### src/rtl/param_updown_counter_pkg.sv
// Shared constants and helpers for the parametrised up/down counter family.
// Holds the mode and direction encodings, the internal operation decode
// and the parameter range check used at elaboration time.
package counter_pkg;

   // Overflow mode encodings for the SATURATE parameter.
   localparam int CNT_WRAP = 32'd0;
   localparam int CNT_SAT  = 32'd1;

   // Direction encodings for the up input.
   localparam logic DIR_DOWN = 1'b0;
   localparam logic DIR_UP   = 1'b1;

   // Operation selected for the next clock edge, after priority resolution.
   typedef enum logic [1:0] {
      OP_HOLD = 2'd0,
      OP_LOAD = 2'd1,
      OP_UP   = 2'd2,
      OP_DOWN = 2'd3
   } cnt_op_e;

   // True when MODULUS is a legal count-state total for a WIDTH-bit counter.
   // Widths beyond 62 bits are rejected so that 2**WIDTH stays representable.
   function automatic bit modulus_in_range(input int unsigned width,
                                           input longint unsigned modulus);
      bit ok;
      if ((width < 32'd1) || (width > 32'd62)) begin
         ok = 1'b0;
      end else begin
         ok = (modulus >= 64'd2) && (modulus <= (64'd1 << width));
      end
      return ok;
   endfunction

   // True when SATURATE holds one of the two defined mode encodings.
   function automatic bit mode_is_valid(input int mode);
      return (mode == CNT_WRAP) || (mode == CNT_SAT);
   endfunction

endpackage

### src/rtl/param_updown_counter_next_logic.sv
// Purely combinational next-state logic for param_updown_counter.
// Resolves load > enable > hold, computes the next count one bit wider than
// the counter so that a full power-of-two modulus wraps explicitly, and
// produces the overflow flag for the next cycle and the terminal-count output.
module counter_next_logic
   import counter_pkg::*;
#(
   parameter int WIDTH    = 4,
   parameter int MODULUS  = 16,
   parameter int SATURATE = 0
) (
   input  logic [WIDTH-1:0] q,
   input  logic             en,
   input  logic             up,
   input  logic             load,
   input  logic [WIDTH-1:0] d,
   output logic [WIDTH-1:0] next_q,
   output logic             next_ovf,
   output logic             tc
);

   // Extended-width constants: LIMIT is one past the last legal count.
   localparam logic [WIDTH:0] ZERO_EXT  = {(WIDTH+1){1'b0}};
   localparam logic [WIDTH:0] ONE_EXT   = {{WIDTH{1'b0}}, 1'b1};
   localparam logic [WIDTH:0] LIMIT_EXT = (WIDTH+1)'(MODULUS);
   localparam logic [WIDTH:0] MAX_EXT   = LIMIT_EXT - ONE_EXT;
   localparam logic           SAT_MODE  = (SATURATE == CNT_SAT);

   logic [WIDTH:0] q_ext;
   logic [WIDTH:0] d_ext;
   logic [WIDTH:0] next_ext;
   logic           at_max;
   logic           at_zero;
   cnt_op_e        op;

   assign q_ext   = {1'b0, q};
   assign d_ext   = {1'b0, d};
   assign at_max  = (q_ext == MAX_EXT);
   assign at_zero = (q_ext == ZERO_EXT);

   // Priority decode of the control inputs: load beats enable, enable beats hold.
   always_comb begin
      op = OP_HOLD;
      if (load) begin
         op = OP_LOAD;
      end else if (en) begin
         if (up == DIR_UP) begin
            op = OP_UP;
         end else begin
            op = OP_DOWN;
         end
      end else begin
         op = OP_HOLD;
      end
   end

   // Next count and overflow flag for the selected operation.
   always_comb begin
      next_ext = q_ext;
      next_ovf = 1'b0;
      case (op)
         OP_LOAD: begin
            // Out-of-range load values clamp to the top of the count range.
            if (d_ext < LIMIT_EXT) begin
               next_ext = d_ext;
            end else begin
               next_ext = MAX_EXT;
            end
         end
         OP_UP: begin
            if (at_max) begin
               next_ovf = 1'b1;
               if (SAT_MODE) begin
                  next_ext = q_ext;
               end else begin
                  next_ext = ZERO_EXT;
               end
            end else begin
               next_ext = q_ext + ONE_EXT;
            end
         end
         OP_DOWN: begin
            if (at_zero) begin
               next_ovf = 1'b1;
               if (SAT_MODE) begin
                  next_ext = q_ext;
               end else begin
                  next_ext = MAX_EXT;
               end
            end else begin
               next_ext = q_ext - ONE_EXT;
            end
         end
         OP_HOLD: begin
            next_ext = q_ext;
            next_ovf = 1'b0;
         end
         default: begin
            next_ext = q_ext;
            next_ovf = 1'b0;
         end
      endcase
   end

   // The top bit of next_ext is always clear because every path stays in range.
   assign next_q = next_ext[WIDTH-1:0];

   // Terminal count is deliberately not gated by load so cascades stay simple.
   assign tc = en & (((up == DIR_UP) & at_max) | ((up == DIR_DOWN) & at_zero));

endmodule

### src/rtl/param_updown_counter.sv
// Parametrised synchronous up/down counter with load, wrap/saturate mode,
// combinational terminal count and a registered overflow pulse.
// This level owns only the state registers and the asynchronous reset;
// all next-state decisions live in counter_next_logic.
module param_updown_counter
   import counter_pkg::*;
#(
   parameter int WIDTH    = 4,
   parameter int MODULUS  = 16,
   parameter int SATURATE = 0
) (
   input  logic             clk,
   input  logic             reset,
   input  logic             en,
   input  logic             up,
   input  logic             load,
   input  logic [WIDTH-1:0] d,
   output logic [WIDTH-1:0] q,
   output logic             tc,
   output logic             ovf
);

   // Reject illegal parameter combinations while elaborating.
   if (!modulus_in_range(WIDTH, longint'(MODULUS))) begin : g_bad_modulus
      $error("param_updown_counter: MODULUS must lie in 2..2**WIDTH (WIDTH >= 1)");
   end
   if (!mode_is_valid(SATURATE)) begin : g_bad_mode
      $error("param_updown_counter: SATURATE must be 0 (wrap) or 1 (saturate)");
   end

   logic [WIDTH-1:0] q_r;
   logic             ovf_r;
   logic [WIDTH-1:0] next_q_s;
   logic             next_ovf_s;
   logic             tc_s;

   counter_next_logic #(
      .WIDTH    (WIDTH),
      .MODULUS  (MODULUS),
      .SATURATE (SATURATE)
   ) u_next (
      .q        (q_r),
      .en       (en),
      .up       (up),
      .load     (load),
      .d        (d),
      .next_q   (next_q_s),
      .next_ovf (next_ovf_s),
      .tc       (tc_s)
   );

   // Count and overflow registers, cleared asynchronously by reset.
   always_ff @(posedge clk or posedge reset) begin
      if (reset) begin
         q_r   <= {WIDTH{1'b0}};
         ovf_r <= 1'b0;
      end else begin
         q_r   <= next_q_s;
         ovf_r <= next_ovf_s;
      end
   end

   assign q   = q_r;
   assign ovf = ovf_r;
   assign tc  = tc_s;

endmodule
### config.mk
export PLATFORM = asap7
export DESIGN_NAME = param_updown_counter
export DESIGN_NICKNAME = d
export VERILOG_FILES = /design/src/rtl/param_updown_counter_pkg.sv /design/src/rtl/param_updown_counter_next_logic.sv /design/src/rtl/param_updown_counter.sv
export SDC_FILE = /design/constraint.sdc
export NUM_CORES = 1
export LEC_CHECK = 0
export BUFFER_PORTS_ARGS = -buffer_cell BUFx2_ASAP7_75t_R
export CAP_MARGIN = 20
export CORE_MARGIN = 1
export CORE_UTILIZATION = 38
export CORNER = TC
export DETAILED_ROUTE_END_ITERATION = 10
export GPL_ROUTABILITY_DRIVEN = 0
export PLACE_DENSITY = 0.71
export SYNTH_ARGS = -nofsm -noshare
export SYNTH_HDL_FRONTEND = slang
export SYNTH_SLANG_ARGS = --single-unit
### constraint.sdc
# times in ps, capacitances in fF
create_clock -name clk -period 270 [get_ports clk]
set_input_delay 40.5 -clock clk [delete_from_list [all_inputs] [get_ports clk]]
set_output_delay 40.5 -clock clk [all_outputs]
set_load 1 [all_outputs]
==> results of run 1 <==
[timing repair]
action / CTS / global route
endpoints found under the setup margin: 0 / 1
hold buffers: 0 / 0
setup buffers: 0 / 2
[critical path: cells and delay by family (launching register included)]
| family | cells | cell delay (ps) |
|---|---|---|
| simple gates | 2 | 67 |
| flops | 1 | 70 |
| compound gates | 1 | 24 |
| buf+inv | 1 | 19 |
[power by group]
part	leakage (nW)	switching (mW)	internal, mW
clock	0.273	0.00929	0.0148
sequential	0.831	0.00392	0.0210
combinational	5.00	0.0169	0.0219
[cell type report]
class / count / area share, %
clock buffer: 4 / 3.31
sequential: 5 / 21.5
inverter: 8 / 4.63
tap: 30 / 9.92
tie: 5 / 2.48
multi-input combinational: 33 / 43.6
timing repair buffer: 17 / 14.5
[flip-flops by register name, summed over array words and instances, names as in the netlist]
| register | flops |
|---|---|
| ovf | 1 |
| q | 4 |
[cell families (layout without fill, tap and decap cells)]
| kind of cell | count (synthesis) | count (layout) | share of synthesized area [%] |
|---|---|---|---|
| other cells | 1 | 5 | 0.665 |
| xor+xnor | 4 | 4 | 9.98 |
| flops | 5 | 5 | 28.8 |
| simple gates | 16 | 16 | 27.7 |
| compound gates | 13 | 13 | 20.8 |
| buf+inv | 11 | 29 | 12.0 |
[cell usage in the layout (no fill, tap or decap)]
cell	count
BUFx2	18
AO21x1	5
DFFASRHQNx1	5
TIEHIx1	5
INVx1	4
INVx2	4
AND2x2	4
OA21x2	3
BUFx3	3
OA211x2	2
AND2x4	2
OR3x1	2
XNOR2x2	2
AND3x1	2
NOR2x1	1
AND5x2	1
NAND2x1	1
OAI21x1	1
AND4x1	1
AO221x2	1
NOR3x1	1
AOI21x1	1
AND3x2	1
XNOR2x1	1
XOR2x2	1
[stage by stage]
step                total power, mW  cell area (um^2)  setup slack (ps)
floorplan                    0.0551              6.75              68.7
global placement             0.0616              8.35              47.6
finish                       0.0879              8.82              12.6
global route                 0.0911              8.82              6.04
detailed placement           0.0618              8.35              43.9
CTS                          0.0862              8.65              3.10
[worst paths after layout]
check | from | end | slack [ps]
worst min register to register | q[2] | q[2] | 112
worst max-delay path | q[2] | tc | 13
worst max register to register | q[0] | q[1] | 55
max in group asynchronous | reset | q[3] | 246
min in group clk | d[2] | q[2] | 37
worst min-delay path | reset | q[0] | 12
[per-layer routing]
layer	part of all wire [%]	vias to the layer above
M3	46	38
M1	-	202
M5	5.7	0
M4	12	9
M2	35	284
M7	0	-
M6	0	0
==> impl_metrics.toml, run 1 <==
[critical_path]
arrival_ps = 217
required_ps = 230
max_stage_delay_ps = 70
critPathKind = "reg2out"
critPathMaxFanout = 4
cpMaxStageDelayCell = "DFFASRHQNx1"
end_kind = "primary output"
r2r_cells = 5
critPathLaunchType = "flop"
crit_chain = "AND3x2, AND3x1, OA21x2, BUFx2"

[sta]
fmax_ghz = 3.88
finalSetupTns_ps = 0
rsz0062_at_grt = "false"
fin_crit_ps = 257
finalHoldViolations = 0
relSlewSlack_pct = 85.4
tightest_slew_ps = 46.8
skew_ps = 1.49
worst_hold_slack_ps = 11.8
period_share_pct = 95.3
setup_viol = 0
maxSlewViolCount = 0

[finish]
seqCellArea_um2 = 1.90
fin_nets = 82
drive_gt1_share_pct = 58.3
diodes = 0
post-route-util_pct = 53.1
multi_input_area_um2 = 3.85
n_fill_cell = 99
final_cells = 102
syn_to_final_growth_pct = 34.1

[detailed_routing]
initialDrtViolationCount = 22
wl_m4_um = 15
wirelength_um = 123
wl_m3_um = 57
m2Wirelength_um = 43
vias = 533
via_per_inst = 5.23
wire_per_inst_um = 1.21
drc = 0
antenna_left = 0
first_pass_iters = 2

[clocking]
cts_buffers = 3
cts_tree = "built"
post_cts_resized = 0
cts_buffer_depth = 2
h-tree-depth = 1
clk_latency_ps = 36
root_buffer = "BUFx2"
clkSinkCount = 5
cts.clk_slew.worst_paths_ps = 12

[placement]
dp.cells = 96
io_buffers = 14
hpwl_um = 95.4

[yosys]
syn_area_um2 = 6.58
synth_top_area_cell = "DFFASRHQNx1"
ys.warnings.count = 1
yosysTopAreaCellShare_pct = 28.8
netlist_top_cells_area = "DFFASRHQNx1, AO21x1, AND2x2"
syn_avg_cell_area_um2 = 0.132
synthArstFlopShare_pct = 100
ys_ff_latch = 5
syn_inst = 50
synth_commonest_cells = "AO21x1, DFFASRHQNx1, AND2x2, INVx1, INVx2"
ys_seq_area_share_pct = 28.8
synth_ff_type = "DFFASRHQNx1"
ys_types = 25

[die]
die_w_um = 6.16
die-area_um2 = 37.9
fp-row-count = 15
start_util_pct = 39.6
io_pins = 15
die_h_um = 6.16
core_area_um2 = 16.6

[global_routing]
grt.total_usage_pct = 4.67
grt_pass1_wl_um = 209
grt_max_degree = 11
grt.overflow.total = 0
grt_pass1_vias = 528
m3_usage_pct = 8.65
gr-max-usage-layer = "M2"
gr-usage-m2_pct = 9.23
m4_usage_pct = 2.48

[job]
drv_cap = 0

[outcome]
status = "finished clean"

[pwr]
ir_drop_mv = 2.20
pwr_density_cell_mw_per_mm2 = 9960
power.leakage_nw = 6.11

[worst_hold_path]
min_path_type = "in2async"
(Power assumes the default switching activity.)
==> inputs of run 2 (changes only) <==
CORE_AREA = 1 1 5.1 5.3   (was default)
CORE_MARGIN = default   (was 1)
CORE_UTILIZATION = default   (was 38)
DIE_AREA = 0 0 6.1 6.3   (was default)
PLACE_DENSITY = 0.67   (was 0.71)
SYNTH_HIERARCHICAL = 1   (was default)
SYNTH_MINIMUM_KEEP_SIZE = 0   (was default)
==> run 2 against run 1 <==
Global-route usage decreased by 0.85 points. Synthesized cell count decreased by 18%. Largest cell class unchanged. Hold slack got worse by 6.7 ps. Worst setup slack got worse by 0.19 ps. Combinational power decreased by 24%. Clock power decreased by 3%.
==> impl_metrics.toml, run 2 <==
[clocking]
post-cts-setup-buffer-count = 0
cts.clk_slew.worst_paths_ps = 12
cts_hold_buf = 0
cts_tree = "built"
h-tree-depth = 1
clkSinkCount = 5
clk_latency_ps = 35
root_buffer = "BUFx2"
cts_buffers = 3
cts_buffer_depth = 2
post_cts_resized = 0

[yosys]
syn_inst = 41
ys_ff_latch = 5
ys.warnings.count = 33
ys_types = 20
syn_avg_cell_area_um2 = 0.136
yosysMostFrequentCell = "INVx3"
synth_ff_type = "DFFASRHQNx1"
netlist_top_cells_area = "DFFASRHQNx1, INVx3, AO21x1"
yosysTopAreaCellShare_pct = 34.0
syn_area_um2 = 5.57
synthArstFlopShare_pct = 100
synth_commonest_cells = "INVx3, DFFASRHQNx1, AO21x1, AND2x2, NOR2x1"
ys_seq_area_share_pct = 34.0
synth_top_area_cell = "DFFASRHQNx1"

[finish]
n_fill_cell = 104
syn_to_final_growth_pct = 39.8
mostFrequentLayoutCells = "BUFx2, INVx3, DFFASRHQNx1, TIEHIx1, AO21x1"
diodes = 0
post-route-util_pct = 47.5
largest_reg_flops = 4
drive_gt1_share_pct = 56.5
final_common_cell = "BUFx2"
fin_nets = 72

[die]
start_util_pct = 34.0
die-area_um2 = 38.4
fp-row-count = 15
die_h_um = 6.30
io_pins = 15
core_area_um2 = 16.4
die_w_um = 6.10

[detailed_routing]
drc = 0
antenna_left = 0
vias = 425
wire_per_inst_um = 1.07
via_per_inst = 4.62
first_pass_iters = 2
initialDrtViolationCount = 15
wirelength_um = 98

[pwr]
ir_drop_mv = 1.93
pwr_density_cell_mw_per_mm2 = 9610
power.leakage_nw = 5.25

[placement]
hpwl_um = 84.6
io_buffers = 14

[critical_path]
r2r_cells = 5
r2r_setup_slack_ps = 69
required_ps = 230
critPathMaxFanout = 8
crit_chain = "INVx3, OR4x1, NOR2x1, OA21x2, BUFx2"
critPathKind = "reg2out"
cpMaxStageDelayCell = "DFFASRHQNx1"
arrival_ps = 217
max_stage_delay_ps = 61
critPathLaunchType = "flop"
end_kind = "primary output"

[sta]
finalSetupTns_ps = 0
fmax_ghz = 3.88
rsz0062_at_grt = "false"
setup_viol = 0
tightest_slew_ps = 32.0
period_share_pct = 95.4
skew_ps = 1.37
fin_crit_ps = 258
finalHoldViolations = 0
maxSlewViolCount = 0
relSlewSlack_pct = 90.0

[global_routing]
grt_pass1_vias = 418
grt_max_degree = 9
grt.total_usage_pct = 3.82
grt.overflow.total = 0
grt_pass1_wl_um = 171

[worst_hold_path]
min_path_type = "in2async"

[outcome]
status = "finished clean"

[job]
drv_cap = 0
[run 2: metal layers]
layer  share of wire (%)  global-route usage [%]  wire [um]
M4                    14                    2.75         14
M2                    34                    6.71         33
M3                    44                    6.59         43
M6                     0                       0          0
M5                   6.1                    3.05          6
M7                     0                       0          0
[run 2: logic make-up after synthesis]
group           share of synthesized area (%)
flops                                    34.0
compound gates                           16.5
buf+inv                                  12.0
xor+xnor                                 14.7
simple gates                             22.0
other cells                             0.785
[run 2: area by class of cell]
type / count / area (um^2) / share of cell area [%]
multi-input cells: 26 / 2.96 / 38.0
flip-flops and latches: 5 / 1.90 / 24.3
repair buffers: 14 / 1.02 / 13.1
well taps: 30 / 0.875 / 11.2
inverters: 8 / 0.525 / 6.74
clock buffers: 4 / 0.292 / 3.75
tie cells: 5 / 0.219 / 2.81
[run 2: critical path, delay by kind of cell, from the launching register on]
kind / cells / cell delay, ps
compound gates: 1 / 24
buf+inv: 2 / 38
simple gates: 2 / 58
flops: 1 / 61
[run 2: metrics by stage]
| stage | instances | cell area [um^2] | hold WS, ps | power (mW) | worst slack, ps |
|---|---|---|---|---|---|
| 5_1_grt | 92 | 7.79 | 3.14 | 0.0786 | 3.77 |
| 2_1_floorplan | 45 | 5.74 | 23.7 | 0.0458 | 63.2 |
| 3_3_place_gp | 88 | 7.49 | 44.0 | 0.0519 | 53.8 |
| 6_report | 92 | 7.79 | 5.12 | 0.0748 | 12.4 |
| 3_5_place_dp | 88 | 7.49 | 44.0 | 0.0520 | 51.9 |
| 4_1_cts | 92 | 7.79 | 4.86 | 0.0754 | 11.6 |
[run 2: worst paths after layout]
| path | from | end |
|---|---|---|
| worst min register to register | q[3] | q[3] |
| worst max-delay path | q[0] | tc |
| worst max register to register | q[0] | q[3] |
| min in group clk | d[0] | q[0] |
| worst min-delay path | reset | q[3] |
| max in group asynchronous | reset | q[1] |
[run 2: power by group]
group          switching [mW]  internal [mW]  total (mW)  leakage, nW
combinational          0.0141         0.0155      0.0296         4.14
sequential            0.00185         0.0200      0.0219        0.839
clock                 0.00856         0.0148      0.0234        0.273
==> inputs of run 3 (changes only) <==
GPL_TIMING_DRIVEN = 0   (was default)
==> run 3 against run 2 <==
Sequential power about the same. Worst setup slack better by 3.2 ps. Global-route usage is 0.38 points lower. Combinational power about the same. Clock power down 2%. Total power is 0.36% lower.
==> impl_metrics.toml, run 3 (synthesis results as in run 2) <==
[sta]
rsz0062_at_grt = "false"
skew_ps = 1.43
maxSlewViolCount = 0
fmax_ghz = 3.93
finalHoldViolations = 0
fin_crit_ps = 254
tightest_slew_ps = 31.6
relSlewSlack_pct = 90.1
setup_viol = 0
finalSetupTns_ps = 0
period_share_pct = 94.2

[pwr]
pwr_density_cell_mw_per_mm2 = 9470
power.leakage_nw = 5.44
combPwrFrac_pct = 39.7
ir_drop_mv = 1.98
p_int_uw = 50.5
switching_share_pct = 32.2
pwr-share-seq_pct = 29.3
p_switching_uw = 24.0
totalPowerFinal_uw = 74.5
p_clk_share_pct = 30.9

[critical_path]
cpMaxStageDelayCell = "DFFASRHQNx1"
r2r_setup_slack_ps = 60
crit_family = "flip-flops"
r2r_cells = 6
worstReg2RegEnd = "ovf"
crit_chain = "INVx3, OR4x1, NOR2x1, OA21x2, BUFx2"
end_kind = "primary output"
critPathMaxFanout = 7
timing.rr.start = "q[1]"
critPathLaunchType = "flop"
max_stage_delay_ps = 61
arrival_ps = 214
required_ps = 230
worstPathBufferInverterCount = 2
critPathKind = "reg2out"
crit_cells = 5

[finish]
fin_nets = 73
drive_gt1_share_pct = 57.1
final_common_cell = "BUFx2"
syn_to_final_growth_pct = 41.4
largest_reg_flops = 4
diodes = 0
final_cell_area_um2 = 7.87
mostFrequentLayoutCells = "BUFx2, INVx3, DFFASRHQNx1, TIEHIx1, AO21x1"

[detailed_routing]
wirelength_um = 87
initialDrtViolationCount = 4
wire_per_inst_um = 0.935
highest_layer = "M5"
drc = 0
via_per_inst = 4.25
first_pass_iters = 2
m2Wirelength_um = 25
antenna_left = 0
vias = 395
wl_m3_um = 39
wl_m4_um = 13

[global_routing]
grt.total_usage_pct = 3.43
grt.overflow.total = 0
grt_pass1_wl_um = 156
grt_max_degree = 8
grt_pass1_vias = 434

[clocking]
post_cts_resized = 0
cts_tree = "built"
cts_buffer_depth = 2
post-cts-setup-buffer-count = 0
cts_buffers = 3
clk_latency_ps = 35
clkSinkCount = 5
h-tree-depth = 1
root_buffer = "BUFx2"
cts.clk_slew.worst_paths_ps = 12
cts_hold_buf = 0

[job]
drv_cap = 0

[die]
die_w_um = 6.10
fp-row-count = 15
core_area_um2 = 16.4
io_pins = 15
start_util_pct = 34.0
die-area_um2 = 38.4
die_h_um = 6.30

[worst_hold_path]
min_path_type = "in2async"

[placement]
io_buffers = 14
dpl_cell_area_um2 = 7.64
hpwl_um = 79.5

[outcome]
status = "finished clean"
==> run 3: cell types whose count changed in the layout (fill, tap and decap cells not counted), sizes merged <==
cell	previous run	this run
BUF	18	19
==> run 3: metal layers <==
layer	global-route usage, %	up-vias
M1	-	168
M2	5.38	196
M3	5.86	20
M4	2.98	11
M5	3.05	0
M6	0	0
M7	0	-
==> run 3: power by group through the flow <==
stage                     Combinational [mW]  Sequential [mW]  Clock, mW
final                                 0.0296           0.0219     0.0230
after global placement                0.0309           0.0222          0
after global routing                  0.0315           0.0220     0.0253
after detailed placement              0.0312           0.0222          0
after floorplan                       0.0237           0.0221          0
after CTS                             0.0312           0.0219     0.0235
==> run 3: final cells by class <==
type                            instances  area, um^2
Tie cell                                5       0.219
Inverter                                8       0.525
Sequential cell                         5        1.90
Tap cell                               30       0.875
Clock buffer                            4       0.292
Timing Repair Buffer                   15        1.11
Fill cell                             113        8.53
Multi-Input combinational cell         26        2.96
==> run 3: worst max path at each step <==
stage / end / from / slack, ps
after floorplan: tc / q[0] / 63
after global placement: tc / q[0] / 41
after detailed placement: tc / q[0] / 42
after CTS: tc / q[0] / 1
after global routing: tc / q[1] / 6
final: tc / q[1] / 16
==> run 3: metrics by stage <==
stage / hold WS, ps / std cells / worst slack, ps / util, %
after floorplan: 23.7 / 45 / 63.2 / -
after global routing: 3.15 / 93 / 6.22 / 48.0
after CTS: 5.01 / 93 / 1.50 / 48.4
final: 5.48 / 93 / 15.6 / 48.0
after global placement: 44.0 / 89 / 41.4 / 46.6
after detailed placement: 43.9 / 89 / 41.8 / 46.6
